File: config.mk
export PLATFORM = asap7
export DESIGN_NAME = id_ex
export DESIGN_NICKNAME = d
export VERILOG_FILES = /design/src/rtl/id_ex.sv
export SDC_FILE = /design/constraint.sdc
export NUM_CORES = 1
export LEC_CHECK = 0
export BUFFER_PORTS_ARGS = -buffer_cell BUFx4_ASAP7_75t_R
export CAP_MARGIN = 20
export CELL_PAD_IN_SITES_DETAIL_PLACEMENT = 1
export CELL_PAD_IN_SITES_GLOBAL_PLACEMENT = 1
export CORE_UTILIZATION = 29
export CORNER = TC
export DETAILED_ROUTE_END_ITERATION = 8
export PLACE_DENSITY = 0.74
export SYNTH_ARGS = -nofsm -noshare
export SYNTH_HDL_FRONTEND = slang
export SYNTH_SLANG_ARGS = --single-unit
File: constraint.sdc
# times in ps, capacitances in fF
create_clock -name i_clk -period 480 [get_ports i_clk]
set_clock_uncertainty 10 [all_clocks]
set_input_delay 72 -clock i_clk [delete_from_list [all_inputs] [get_ports i_clk]]
set_output_delay 72 -clock i_clk [all_outputs]
set_load 1 [all_outputs]
File: src/rtl/id_ex.sv
// id_ex: decode-to-ALU pipeline register.
// Captures decoded operands, ALU control and destination under a valid/ready
// handshake, resolves EX/MEM forwarding and immediate substitution at capture,
// and presents registered operands straight to the ALU. Stall holds, flush
// injects a bubble (o_ctl = 4'hF, which the ALU turns into a zero result).
//
// Handshake: an instruction transfers from decode at a rising edge when
// i_valid & o_ready. o_ready = ~(i_stall & o_valid) depends only on local
// state and i_stall, never on i_valid, so decode may compute i_valid from
// o_ready without forming a loop. An empty stage always accepts. On the
// output side, o_valid marks the held instruction; while i_stall is high
// the held instruction and all outputs stay frozen.
module id_ex (
  input  logic        i_clk,
  input  logic        i_rst_n,
  input  logic        i_valid,
  output logic        o_ready,
  input  logic [3:0]  i_ctl,
  input  logic [4:0]  i_rs,
  input  logic [4:0]  i_rt,
  input  logic [31:0] i_rs_val,
  input  logic [31:0] i_rt_val,
  input  logic [31:0] i_imm,
  input  logic        i_use_imm,
  input  logic [4:0]  i_rd,
  input  logic        i_wen,
  input  logic        i_stall,
  input  logic        i_flush,
  input  logic        i_fwd_ex_wen,
  input  logic [4:0]  i_fwd_ex_rd,
  input  logic [31:0] i_fwd_ex_val,
  input  logic        i_fwd_mem_wen,
  input  logic [4:0]  i_fwd_mem_rd,
  input  logic [31:0] i_fwd_mem_val,
  output logic        o_valid,
  output logic [31:0] o_op1,
  output logic [31:0] o_op2,
  output logic [3:0]  o_ctl,
  output logic [4:0]  o_rd,
  output logic        o_wen
);

  localparam logic [3:0] CTL_BUBBLE = 4'hF;

  logic        r_valid;
  logic [31:0] r_op1;
  logic [31:0] r_op2;
  logic [3:0]  r_ctl;
  logic [4:0]  r_rd;
  logic        r_wen;

  logic [31:0] w_rs_res;
  logic [31:0] w_rt_res;
  logic [31:0] w_op2;
  logic        w_wen;
  logic        w_hold;

  // A stage is held only when it has something to hold; empty stages accept.
  assign w_hold  = i_stall & r_valid;
  assign o_ready = ~w_hold;

  // Resolve rs: register 0 is hard zero, then EX beats MEM beats register file.
  always_comb begin
    w_rs_res = i_rs_val;
    if (i_rs == 5'd0) begin
      w_rs_res = 32'd0;
    end else if (i_fwd_ex_wen && (i_fwd_ex_rd == i_rs)) begin
      w_rs_res = i_fwd_ex_val;
    end else if (i_fwd_mem_wen && (i_fwd_mem_rd == i_rs)) begin
      w_rs_res = i_fwd_mem_val;
    end
  end

  // Resolve rt with the same priority as rs.
  always_comb begin
    w_rt_res = i_rt_val;
    if (i_rt == 5'd0) begin
      w_rt_res = 32'd0;
    end else if (i_fwd_ex_wen && (i_fwd_ex_rd == i_rt)) begin
      w_rt_res = i_fwd_ex_val;
    end else if (i_fwd_mem_wen && (i_fwd_mem_rd == i_rt)) begin
      w_rt_res = i_fwd_mem_val;
    end
  end

  // Immediate substitution for op2 and suppression of writes to register 0.
  always_comb begin
    w_op2 = i_use_imm ? i_imm : w_rt_res;
    w_wen = i_wen & (i_rd != 5'd0);
  end

  // Stage register: reset/flush/idle load the bubble, stall holds, else capture.
  always_ff @(posedge i_clk) begin
    if (!i_rst_n || i_flush) begin
      r_valid <= 1'b0;
      r_op1   <= 32'd0;
      r_op2   <= 32'd0;
      r_ctl   <= CTL_BUBBLE;
      r_rd    <= 5'd0;
      r_wen   <= 1'b0;
    end else if (w_hold) begin
      r_valid <= r_valid;
      r_op1   <= r_op1;
      r_op2   <= r_op2;
      r_ctl   <= r_ctl;
      r_rd    <= r_rd;
      r_wen   <= r_wen;
    end else if (i_valid) begin
      r_valid <= 1'b1;
      r_op1   <= w_rs_res;
      r_op2   <= w_op2;
      r_ctl   <= i_ctl;
      r_rd    <= i_rd;
      r_wen   <= w_wen;
    end else begin
      r_valid <= 1'b0;
      r_op1   <= 32'd0;
      r_op2   <= 32'd0;
      r_ctl   <= CTL_BUBBLE;
      r_rd    <= 5'd0;
      r_wen   <= 1'b0;
    end
  end

  assign o_valid = r_valid;
  assign o_op1   = r_op1;
  assign o_op2   = r_op2;
  assign o_ctl   = r_ctl;
  assign o_rd    = r_rd;
  assign o_wen   = r_wen;

endmodule
### Word level (Yosys, flattened, before mapping)

Cells that the tools add are included.

* register bits: 75
* input port bits: 198

* equality and inequality tests: 4
* mux-type cells: 13
* bitwise gates (word level): 3
* reduce and logical (&&, ||, !) cells: 9

Operators by type and width (count)
* 2-to-1 mux 32 bit: 9
* == test 5 bit: 4
* logical NOT 5 bit: 2
* 2-to-1 mux 5 bit: 1
* nonzero test 5 bit: 1
* logical AND 1 bit: 4
* 2-to-1 mux 4 bit: 1
* AND 1 bit: 2
* 2-to-1 mux 1 bit: 2
* logical NOT 1 bit: 1
* logical OR 1 bit: 1
* NOT 1 bit: 1

### Depth between registers and ports, before layout

Gate-level depths: netlist (run 1).

* word-level depth: 7
* gate-level depth with buffers: 8
* depth with buffers taken out: 7

### Worst setup path after synthesis (run 1)

Ideal clock, no wire load.

* kind: input to register
* start: input port i_fwd_mem_rd[4]
* end: register r_op2[10] (netlist: o_op2[10])
* library setup time: 6.8 ps
* data arrival time: 299.3 ps
* path slack: 163.9 ps
* stages on the path: 7
* path buffers: 1
* path through: XNOR2x2 > AND4x2 > NAND3x1 > BUFx2 > AO221x1 > AO222x2 > OA211x2

* longest elaborated chain between the ends: 7

Ends and longest elaborated chain
* start: declaration: line 33 `input logic [4:0] i_fwd_mem_rd,`
* == test 5 bit: line 81 `end else if (i_fwd_mem_wen && (i_fwd_mem_rd == i_rt)) begin`
* logical AND 1 bit: line 81
* 2-to-1 mux 32 bit: line 81
* 2-to-1 mux 32 bit: line 79 `end else if (i_fwd_ex_wen && (i_fwd_ex_rd == i_rt)) begin`
* 2-to-1 mux 32 bit: line 77 `if (i_rt == 5'd0) begin`
* 2-to-1 mux 32 bit: line 88 `w_op2 = i_use_imm ? i_imm : w_rt_res;`
* 2-to-1 mux 32 bit: line 108 `end else if (i_valid) begin`
* end signal: assignment: line 104 `r_op2 <= r_op2;`
* end signal: assignment: line 111 `r_op2 <= w_op2;`
* end: declaration: line 47 `logic [31:0] r_op2;`

No other way between the ends.
A chain may end at the register's enable or synchronous reset.

### Final worst setup path (run 1)

* start: register r_valid (netlist: o_valid)
* end: output port o_ready

* longest elaborated chain between the ends: 2

Ends and longest elaborated chain
* start: declaration: line 45 `logic r_valid;`
* start signal: assignment: line 102 `r_valid <= r_valid;`
* AND 1 bit: line 59 `assign w_hold = i_stall & r_valid;`
* NOT 1 bit: line 60 `assign o_ready = ~w_hold;`
* end: declaration: line 17 `output logic o_ready,`

No other way between the ends.

==> results of run 1 <==
==> per-stage QoR <==
| step | total power [mW] | util [%] |
|---|---|---|
| 2_1_floorplan | 0.280 | - |
| 3_3_place_gp | 0.348 | 40.4 |
| 3_5_place_dp | 0.348 | 40.4 |
| 4_1_cts | 0.505 | 41.3 |
| 5_1_grt | 0.516 | 41.3 |
| 6_report | 0.502 | 41.3 |
==> cell usage in the layout (no fill, tap or decap), types with 2 or more instances in the layout <==
master	n
DFFHQNx1	75
AO22x1	2
AO222x2	17
OA21x2	113
AO221x1	34
OA211x2	31
AND2x2	10
XNOR2x2	13
NAND2x1	7
OR5x1	2
AO32x1	15
BUFx24	2
AOI22x1	2
INVx2	2
AND3x1	75
INVx3	2
BUFx4	282
BUFx6f	2
AO21x1	75
BUFx3	11
AND4x1	4
INVx1	90
==> sequential cells by signal, indices dropped and copies added, names as in the netlist <==
| register | flops |
|---|---|
| o_valid | 1 |
| o_wen | 1 |
| o_op1 | 32 |
| o_rd | 5 |
| o_op2 | 32 |
| o_ctl | 4 |
==> routing by layer <==
metal  track usage, %  vias to the layer above  share of wire, %
M1                  -                     2822                 -
M2               23.9                     4030                39
M3               19.0                      517                42
M4               5.20                      181                12
M5               5.09                        2               7.9
M6                  0                        0                 0
M7                  0                        -                 0
==> final timing paths <==
check | slack [ps] | from | end | depth (start not counted)
worst min-delay path | 41 | i_imm[14] | o_op2[14] | 3
worst max register to register | 168 | o_valid | o_op2[16] | 6
worst max-delay path | 115 | o_valid | o_ready | 5
worst min register to register | 55 | o_ctl[2] | o_ctl[2] | 2
==> area by class of cell <==
cell class                 count  area share, %
inverter                      92           3.85
timing repair buffer         286           27.7
clock buffer                  13           1.97
sequential                    75           20.8
multi-input combinational    412           42.2
tap                          118           3.27
clock inverter                 3          0.249
==> synth_stat cells <==
library cell | instances | area, um2
AND4x1 | 4 | 0.408
AOI211x1 | 1 | 0.175
NAND2x1 | 7 | 0.612
AO22x1 | 2 | 0.262
NAND3x1 | 1 | 0.160
AND4x2 | 1 | 0.117
XNOR2x2 | 13 | 2.08
XOR2x2 | 1 | 0.160
OR2x2 | 1 | 0.0875
AOI22x1 | 2 | 0.292
OR4x1 | 1 | 0.102
OA21x2 | 113 | 11.5
BUFx6f | 2 | 0.292
OA222x2 | 1 | 0.175
AO221x1 | 34 | 4.96
OR3x1 | 1 | 0.0875
NOR3x1 | 1 | 0.160
INVx2 | 2 | 0.117
AO222x2 | 17 | 2.97
OAI21x1 | 1 | 0.117
DFFHQNx1 | 75 | 21.9
AND2x2 | 10 | 0.875
AO32x1 | 15 | 1.75
INVx1 | 90 | 3.94
OR4x2 | 1 | 0.117
AND3x1 | 75 | 6.56
OR5x1 | 2 | 0.233
OA211x2 | 31 | 3.62
AO211x2 | 1 | 0.233
AO21x1 | 75 | 6.56
BUFx2 | 57 | 4.16
==> logic make-up (layout without fill, tap and decap cells) <==
| family | count (synthesis) | count (layout) |
|---|---|---|
| flops | 75 | 75 |
| compound gates | 293 | 293 |
| buf+inv | 151 | 394 |
| xor+xnor | 14 | 14 |
| simple gates | 105 | 105 |
==> critical path: stages, from the launching register on <==
cell and delay, ps:
DFFHQNx1 53, INVx1 11, AND2x2 23, INVx1 12, BUFx3 61, BUFx4 50
==> power by group <==
part           switching (mW)  internal (mW)
Sequential            0.00161          0.191
Combinational          0.0575         0.0898
Clock                  0.0736         0.0889
Total                   0.133          0.370
==> results.md, run 1 <==
- The final critical-path share of the clock period is 76.0%.
- The area share of xor/xnor cells in the synthesized design is 3.00%.
- The share of final-layout standard cells stronger than drive strength 1 is 56.1%.
- The max-cap violation count is 0.
- Port buffering added 273 buffers.
- The DRC violation total after the first TritonRoute iteration is 262.
- The mean instance size in the synthesized netlist is around 0.12 um2.
- The first global-routing pass estimated around 4.3 mm of wire.
- The tightest min-delay check is of the input pin to flip-flop type.
- Setup violations remaining at the end of the flow were counted as 0.
- Setup total negative slack on the finished layout was measured at 0 ps.
- Entering global routing, the biggest net connects 44 pins.
- The total wire length is around 3 mm.
- STA classifies the critical path startpoint as a flip-flop.
- The sequential standard cell area is 21.9 um2.
- The clock slew seen by the registers of the worst setup and hold paths is 26 ps.
- After detailed routing, the number of remaining DRC violations is 0.
- The combinational family with the most area after synthesis is compound AO/OA/AOI/OAI gates.
- The horizontal extent of the die is 18.1 um.
- Along the worst path, the maximum fanout reaches 43.
- VDD sags by at most 0.00211 V.
- The portion of the post-synthesis area used by sequential elements is 29.2%.
- Summing the areas of all compound-gate instances in the mapped netlist gives between 40 and 50% of the synthesized area.
- For the worst setup path, the data required time is 398 ps.
- The count of nets left with antenna violations once routing finished came out at 0.
- Buffers inserted during clock tree synthesis total 9.
- The routed layout has 7,552 vias.
- In this run, distinct cell masters in the synthesized netlist total 31.
- Power spread over the standard cell area amounts to around 4800 nW/um2.
- The critical path start-end classification is flip-flop to primary output.
- The number of cells in the design after placement is about 1,000.
- The height of the die is approximately 18 um.
- In this run the count of I/O pins placed on the die edge is 274.
- The synthesized netlist devotes about an eighth of its cell area to simple gates.
- Setup repair after global routing left no endpoint under its margin.
- The adder and majority gate portion of the synthesized area is 0%.
- The floorplan step defined a die boundary enclosing ~330 um2.
- For this run, the number of Yosys warnings is 1.
- The standby leakage power is 106 nW.
- The tree is rooted in a BUFx4.
- The final critical-path setup slack is 115 ps.
- The global-route congestion overflow total is 0.
- The fmax is 2740 MHz.
- The final estimated routing congestion in global placement is 0.553.
- The minimum period implied by the final worst setup slack is about 360 ps.
- The length of the first detailed-routing pass in iterations is 4.
- The later pin in the worst-skew pair is clocked with a latency of about 64 ps.
- The slew at the pin with the worst max-slew slack is 258 ps.
- The synthesized design contains 75 register bits.
- On the final layout, the worst hold slack is 41.0 ps.
- STA classifies the critical path endpoint as a primary output.
- The run finished with clean final reports.
- The post-detailed-route via-to-cell ratio is 7.56.
- Once layout is done, the placed cells without fillers occupy 105 um2.
- The initial utilization of the core area, before any placement, comes to 29.4%.
- The initialized floorplan defines between 50 and 60 standard-cell rows.
- After floorplanning, the core was sized to cover between 200 and 300 um2.
- The routed wire length per instance is 2.97 um.
- The number of global-route vias before repair was 7,294.
- The post-CTS resize count is 0.
- After filler insertion, the fill cell instance count of the layout stands at 1,615.
- The non-filler instance count after layout is 999.
- The maximum number of buffers from clock root to sink is 2.
- Detailed routing placed a total of 343 um of wire on M4.
- The number of H-tree levels is 3.
- The number of setup buffers added after CTS is 0.
- The post-DP HPWL is 2.25 mm.
- The area of the multi-input gates is approximately 44 um2.
- Synthesis handed over a netlist of around 640 instances.
- For this design, the sink count on the clock tree is 75.
- TritonCTS built the clock tree.
- The max-slew violation total from the final report is 0.
- The wire length the detailed router placed on M2 is around 1.1 mm.
- The quantity of hold-fixing buffers added after cts is 0.
- 0 antenna diodes ended up in the layout.
- The worst pin sits at a relative slew slack of about a fifth.
- Relative to the synthesized area, the layout overhead comes to 40.7%.
- Data on the critical path arrives at its endpoint at 283 ps.
- Global routing used a little over a tenth of the available tracks across all layers.
- The number of nets at the end of the flow is roughly 1,100.
- The cell area after placement is 103 um2.
- When the netlist entered floorplanning its net count stood at 836.
- The total count of hold-check failures in the final report is 0.
- The cell area after synthesis is approximately 75 um2.
- The sum of M3 wire segment lengths after detailed routing is 1.24 mm.
- The worst setup slack before clock tree synthesis is 95.9 ps.
No activity file was read; power rests on OpenSTA's default activity.
==> inputs of run 2 (changes only) <==
--- a/config.mk
+++ b/config.mk
@@ -12,7 +12,7 @@
 export CORE_UTILIZATION = 29
 export CORNER = TC
 export DETAILED_ROUTE_END_ITERATION = 8
-export PLACE_DENSITY = 0.74
+export PLACE_DENSITY = 0.76
 export SYNTH_ARGS = -nofsm -noshare
 export SYNTH_HDL_FRONTEND = slang
 export SYNTH_SLANG_ARGS = --single-unit
==> constraint.sdc (replaced) <==
# times in ps, capacitances in fF
create_clock -name i_clk -period 320 [get_ports i_clk]
set_clock_uncertainty 10 [all_clocks]
set_input_delay 48 -clock i_clk [delete_from_list [all_inputs] [get_ports i_clk]]
set_output_delay 48 -clock i_clk [all_outputs]
set_load 1 [all_outputs]
==> results.md, run 2 (same netlist as run 1, synthesis figures left out) <==
- The minimum period implied by the final worst setup slack is slightly above 300 ps.
- Setup repair after global routing left no endpoint under its margin.
- The post-detailed-route via-to-cell ratio was 7.49 (-0.86%).
- The number of cells in the design after placement came to 1,015 (+3.3%).
- The worst setup slack before clock tree synthesis came to -5.46 ps (-101 ps).
- The pin count of the biggest net entering global routing is 44 (unchanged).
- The library cells used most frequently in the layout, excluding fill and tap cells, are BUFx4, OA21x2, INVx1.
- The horizontal extent of the die is 18.1 um (unchanged).
- The number of buffers inserted by port buffering is 273 (unchanged).
- The sum of M4 wire segment lengths after detailed routing is 376 um (+9.6%).
- The wire length the detailed router placed on M2 is 1.11 mm (-3.5%).
- The run finished with clean final reports.
- The final critical path takes up 94.4% of the cycle.
- The height of the die is 18.1 um (unchanged).
- The final critical-path setup slack is 18.0 ps (-97.1 ps).
- The wire length of the first global-routing pass is 4.26 mm (unchanged).
- The category of the worst setup path capture point is a primary output.
- The power per cell area is 6670 nW/um2 (+40%).
- The total wire length is 2.94 mm (-0.78%).
- The non-filler instance count after layout came to 1,030 (+3.1%).
- The min-delay analysis places its worst path in the category input pin to flip-flop.
- The critical path in this run is classified as flip-flop to primary output.
- The number of H-tree levels came to 3 (unchanged).
- The CTS buffer count was 9 (unchanged).
- The count of antenna-violating nets left after detailed routing was 0 (unchanged).
- The share of final-layout standard cells stronger than drive strength 1 came to 57.6% (+1.5 points).
- The number of global-route vias before repair is 7,350 (+0.77%).
- The post-synthesis to final-layout area growth is 44.9%.
- The site row count is 59 (unchanged).
- The maximum vdd drop came to 0.00198 V (-6.4%).
- The library cell used most frequently in the layout, excluding fill and tap cells, is BUFx4.
- The number of nets at the end of the flow is 1,106 (+3.0%).
- The slew at the pin with the worst max-slew slack is 90.9 ps (-167 ps).
- The post-DP HPWL is 2.35 mm (+4.8%).
- The initial core utilization was 29.4% (unchanged).
- The total number of vias is 7,719 (+2.2%).
- The global-route usage over all layers is 10.7% (about the same).
- The arrival time at the worst endpoint was 244 ps (-39 ps).
- The total count of hold-check failures in the final report was 0 (unchanged).
- The antenna diode count is 0 (unchanged).
- The global-route congestion overflow total is 0 (unchanged).
- For this run, the top clock speed supported by timing is 3310 MHz.
- The routed wire length per instance was 2.86 um (-3.8%).
- The die outline area is 326 um2 (unchanged).
- The DRC violation count after routing is 0 (unchanged).
- The sum of M3 wire segment lengths after detailed routing is 1.27 mm (+2.2%).
- The setup-violating endpoint count in the final report is 0 (unchanged).
- The required time at the worst-slack endpoint is 262 ps (-136 ps).
- The max-cap violation count is 0 (unchanged).
- The relative slew slack came to 71.6% (+52 points).
- The length of the first detailed-routing pass in iterations is 4 (unchanged).
- The number of top-level pins was 274 (unchanged).
- The utilization after layout is 42.5% (+1.2 points).
- The placeable core region was 255 um2 (unchanged).
- The source-to-sink clock delay at the later pin of the worst-skew pair came to 64 ps (about the same).
- The final estimated routing congestion in global placement is 0.561 (+1.3%).
- The cell at the root of the clock tree is BUFx4.
- The DRC violation total after the first TritonRoute iteration is 170 (-35%).
- The maximum number of buffers from clock root to sink is 2 (unchanged).
- The count of clock tree sinks came to 75 (unchanged).
- The quantity of hold-fixing buffers added after cts is 0 (unchanged).
- The top fanout value on the critical path is 43 (unchanged).
- STA classifies the critical path startpoint as a flip-flop.
- The clock slew seen by the registers of the worst setup and hold paths is 24 ps (-2 ps).
- The standby leakage power is 112 nW (+5.7%).
- The number of fill cells in the layout came to 1,676 (+3.8%).
- The max-slew violation total from the final report is 0 (unchanged).
- The number of setup buffers added after CTS was 0 (unchanged).
- TritonCTS built the clock tree.
## run 2: changes by cell type in the layout (fill, tap and decap cells not counted)
cell	delta
BUFx10	+3
BUFx2	-1
BUFx24	-2
BUFx3	+19
BUFx4f	+1
BUFx6f	+12
INVx3	-1
INVx5	+1
INVx6	-1
## run 2: cell type report
cell class / instances / area [um2] / area share, %
Timing Repair Buffer: 318 / 32.7 / 30.2
Inverter: 92 / 4.05 / 3.74
Clock inverter: 2 / 0.175 / 0.162
Clock buffer: 13 / 1.65 / 1.52
Tap cell: 118 / 3.44 / 3.18
Sequential cell: 75 / 21.9 / 20.2
Multi-Input combinational cell: 412 / 44.4 / 41.0
## run 2: routing by layer
metal	part of all wire, %	vias to the layer above	track usage (%)
M1	-	2885	-
M2	38	4098	23.5
M3	43	562	19.8
M4	13	174	5.64
M5	6.5	0	4.02
M6	0	0	0
M7	0	-	0
## run 2: power by group
group / total [mW] / leakage (nW) / switching (mW) / internal (mW)
Sequential: 0.289 / 16.6 / 0.00237 / 0.286
Combinational: 0.231 / 93.5 / 0.0880 / 0.143
Clock: 0.203 / 2.34 / 0.104 / 0.0986
## run 2: stage by stage
step	setup TNS, ps	hold WS (ps)	total power, mW	cell area, um2
3_3_place_gp	-37.1	54.7	0.530	106
6_report	0	19.3	0.723	108
2_1_floorplan	0	53.1	0.420	74.8
5_1_grt	0	13.6	0.745	108
3_5_place_dp	-51.0	54.7	0.531	106
4_1_cts	0	16.4	0.726	108
## run 2: path summary, 6_finish.rpt
check	depth (start not counted)	to	slack, ps	startpoint
worst max-delay path	5	o_ready	18	o_valid
worst min-delay path	3	o_op2[29]	19	i_imm[29]
worst max register to register	8	o_op1[27]	59	o_valid
worst min register to register	2	o_ctl[0]	55	o_ctl[0]
## run 2: timing repair
action | CTS | global route
endpoints found under the setup margin | 1 | 1
gates resized for setup | 3 | 3
cloned | 0 | 0
## run 2: worst max-delay path: stages, from the launching register on
cell,delay [ps]
DFFHQNx1,51
INVx1,15
AND2x2,24
INVx1,13
BUFx10,35
BUFx4,36
==> inputs of run 3 (changes only) <==
--- a/config.mk
+++ b/config.mk
@@ -9,10 +9,12 @@
 export CAP_MARGIN = 20
 export CELL_PAD_IN_SITES_DETAIL_PLACEMENT = 1
 export CELL_PAD_IN_SITES_GLOBAL_PLACEMENT = 1
+export CORE_ASPECT_RATIO = 0.8
 export CORE_UTILIZATION = 29
 export CORNER = TC
 export DETAILED_ROUTE_END_ITERATION = 8
 export PLACE_DENSITY = 0.76
+export SLEW_MARGIN = 20
 export SYNTH_ARGS = -nofsm -noshare
 export SYNTH_HDL_FRONTEND = slang
 export SYNTH_SLANG_ARGS = --single-unit
==> results.md, run 3 (same netlist as run 1, synthesis figures left out) <==
- The number of cells traversed by the worst hold path is 3 (unchanged).
- The top fanout value on the critical path is 43 (unchanged).
- The most common cell after layout, fill and taps aside is BUFx4.
- The horizontal extent of the die was 20.0 um (+10%).
- The final critical-path setup slack was 13.4 ps (-4.54 ps).
- The setup-violating endpoint count in the final report is 0 (unchanged).
- The critical path's slowest cell is DFFHQNx1.
- The cell at the root of the clock tree is BUFx4.
- The height of the die was 16.4 um (-9.4%).
- The total number of vias was 7,713 (-0.078%).
- The post-synthesis to final-layout area growth is 44.4%.
- The arrival time at the worst endpoint is 249 ps (+5 ps).
- The top cell types in the final layout, fill and taps aside, are BUFx4, OA21x2, INVx1.
- The utilization after layout is 43.0% (+0.48 points).
- The die outline area is 326 um2 (+0.12%).
- The number of nets at the end of the flow came to 1,098 (-0.72%).
- The total count of hold-check failures in the final report is 0 (unchanged).
- The number of H-tree levels is 3 (unchanged).
- The DRC violation count after routing came to 0 (unchanged).
- The share of final-layout standard cells stronger than drive strength 1 is 57.2% (-0.38 points).
- The total wire length was 2.87 mm (-2.5%).
- The signal on the critical path passes through INVx1 > AND2x2 > INVx1 > BUFx10 > BUFx4.
- The source-to-sink clock delay at the later pin of the worst-skew pair is 66 ps (+3 ps).
- The post-DP HPWL is 2.28 mm (-3.0%).
- The run finished with clean final reports.
- The count of clock tree sinks is 75 (unchanged).
- The max-cap violation count is 0 (unchanged).
- The wire length the detailed router placed on M2 is 1.10 mm (-0.81%).
- The setup TNS after final layout is 0 ps (unchanged).
- The required time at the worst-slack endpoint came to 262 ps (about the same).
- The final critical-path share of the clock period was 95.8% (+1.4 points).
- TritonCTS built the clock tree.
- The worst setup path is captured at a primary output.
- The number of fill cells in the layout is 1,672 (-0.24%).
- The length of the first detailed-routing pass in iterations was 4 (unchanged).
- The count of antenna-violating nets left after detailed routing is 0 (unchanged).
- The cell that appears most often on the critical path is INVx1.
- The wire length of the first global-routing pass is 4.19 mm (-1.6%).
- The global-route congestion overflow total is 0 (unchanged).
- The number of buffers inserted by port buffering is 273 (unchanged).
- The number of top-level pins is 274 (unchanged).
- The DRC violation total after the first TritonRoute iteration came to 303 (+78%).
- The count of cells along the worst register-to-register path is 8 (unchanged).
- The sum of M4 wire segment lengths after detailed routing was 421 um (+12%).
- The relative slew slack is 73.1% (+1.5 points).
- The initial core utilization is 29.8% (+0.43 points).
- The clock slew seen by the registers of the worst setup and hold paths was 27 ps (+3 ps).
- The slew at the pin with the worst max-slew slack is 86.1 ps (-4.75 ps).
- The global-route usage over all layers is 10.5% (-0.24 points).
- The standby leakage power is 113 nW (+0.14%).
- The worst setup path is of the flip-flop to primary output kind.
- The power per cell area is 7300 nW/um2 (+9.4%).
- The routed wire length per instance is 2.85 um (-0.42%).
- The pin count of the biggest net entering global routing is 44 (unchanged).
- The post-detailed-route via-to-cell ratio is 7.65 (+2.1%).
- STA classifies the critical path startpoint as a flip-flop.
- The CTS buffer count is 9 (unchanged).
- The worst setup slack before clock tree synthesis came to 0.448 ps (+5.91 ps).
- The placeable core region is 251 um2 (-1.4%).
- The max-slew violation total from the final report came to 0 (unchanged).
- The number of setup buffers added after CTS is 0 (unchanged).
- The fmax was 3260 MHz (-1.5%).
- The number of global-route vias before repair is 7,320 (-0.41%).
- The final estimated routing congestion in global placement is 0.601 (+7.2%).
- The class of the worst hold path is input pin to flip-flop.
- The antenna diode count is 0 (unchanged).
- The site row count is 52 (-12%).
- The delay contributed by the slowest stage of the critical path was 52 ps (about the same).
- The maximum vdd drop came to 0.00248 V (+25%).
- The minimum period implied by the final worst setup slack is 307 ps (+4.54 ps).
- The sum of M3 wire segment lengths after detailed routing is 1.18 mm (-6.7%).
- The maximum number of buffers from clock root to sink came to 2 (unchanged).
- Setup repair after global routing left no endpoint under its margin.
-- run 3: cell types whose count changed in the layout (fill, tap and decap cells not counted) --
cell	change
INVx6	+1
BUFx10	-2
BUFx6f	-1
BUFx24	+3
BUFx3	-7
BUFx4f	-1
INVx5	-1
-- run 3: through the flow --
| stage | hold slack, ps | cell area, um2 | cells | power (mW) |
|---|---|---|---|---|
| after floorplan | 53.1 | 74.8 | 638 | 0.420 |
| after global placement | 54.8 | 105 | 993 | 0.528 |
| after detailed placement | 54.7 | 105 | 993 | 0.529 |
| after CTS | 13.6 | 108 | 1008 | 0.791 |
| after global routing | 10.7 | 108 | 1008 | 0.809 |
| final | 17.1 | 108 | 1008 | 0.788 |
-- run 3: report_power, final --
group	total, mW	internal (mW)	switching, mW
sequential	0.289	0.286	0.00244
combinational	0.229	0.141	0.0880
clock	0.270	0.160	0.110
total	0.788	0.588	0.200
-- run 3: worst paths after layout --
path         startpoint         to  slack, ps
max             o_valid    o_ready         13
min           i_imm[17]  o_op2[17]         17
max reg2reg     o_valid  o_op1[15]         42
min reg2reg    o_ctl[1]   o_ctl[1]         54
-- run 3: area by class of cell --
cell class / count / area [um2] / share of cell area (%)
multi-input combinational: 412 / 44.4 / 41.1
clock buffer: 13 / 2.43 / 2.26
timing repair buffer: 310 / 32.0 / 29.6
tap: 104 / 3.03 / 2.81
inverter: 92 / 4.05 / 3.75
sequential: 75 / 21.9 / 20.3
clock inverter: 2 / 0.190 / 0.176
-- run 3: timing repair --
action                     4_1_cts  5_1_grt
resized for setup                0        2
setup endpoints to repair        0        1
hold buffers                     0        0
-- run 3: metal layers --
| metal | track usage, % | up-vias | part of all wire [%] |
|---|---|---|---|
| M7 | 0 | - | 0 |
| M6 | 0 | 0 | 0 |
| M5 | 3.84 | 0 | 5.8 |
| M4 | 6.13 | 145 | 15 |
| M3 | 18.5 | 670 | 41 |
| M2 | 23.3 | 4029 | 38 |
| M1 | - | 2869 | - |
-- run 3: worst max-delay path: cells and delay by family, from the launching register on --
kind,cells,cell delay [ps]
buffers and inverters,4,98
DFF,1,52
and+or+nand+nor,1,22
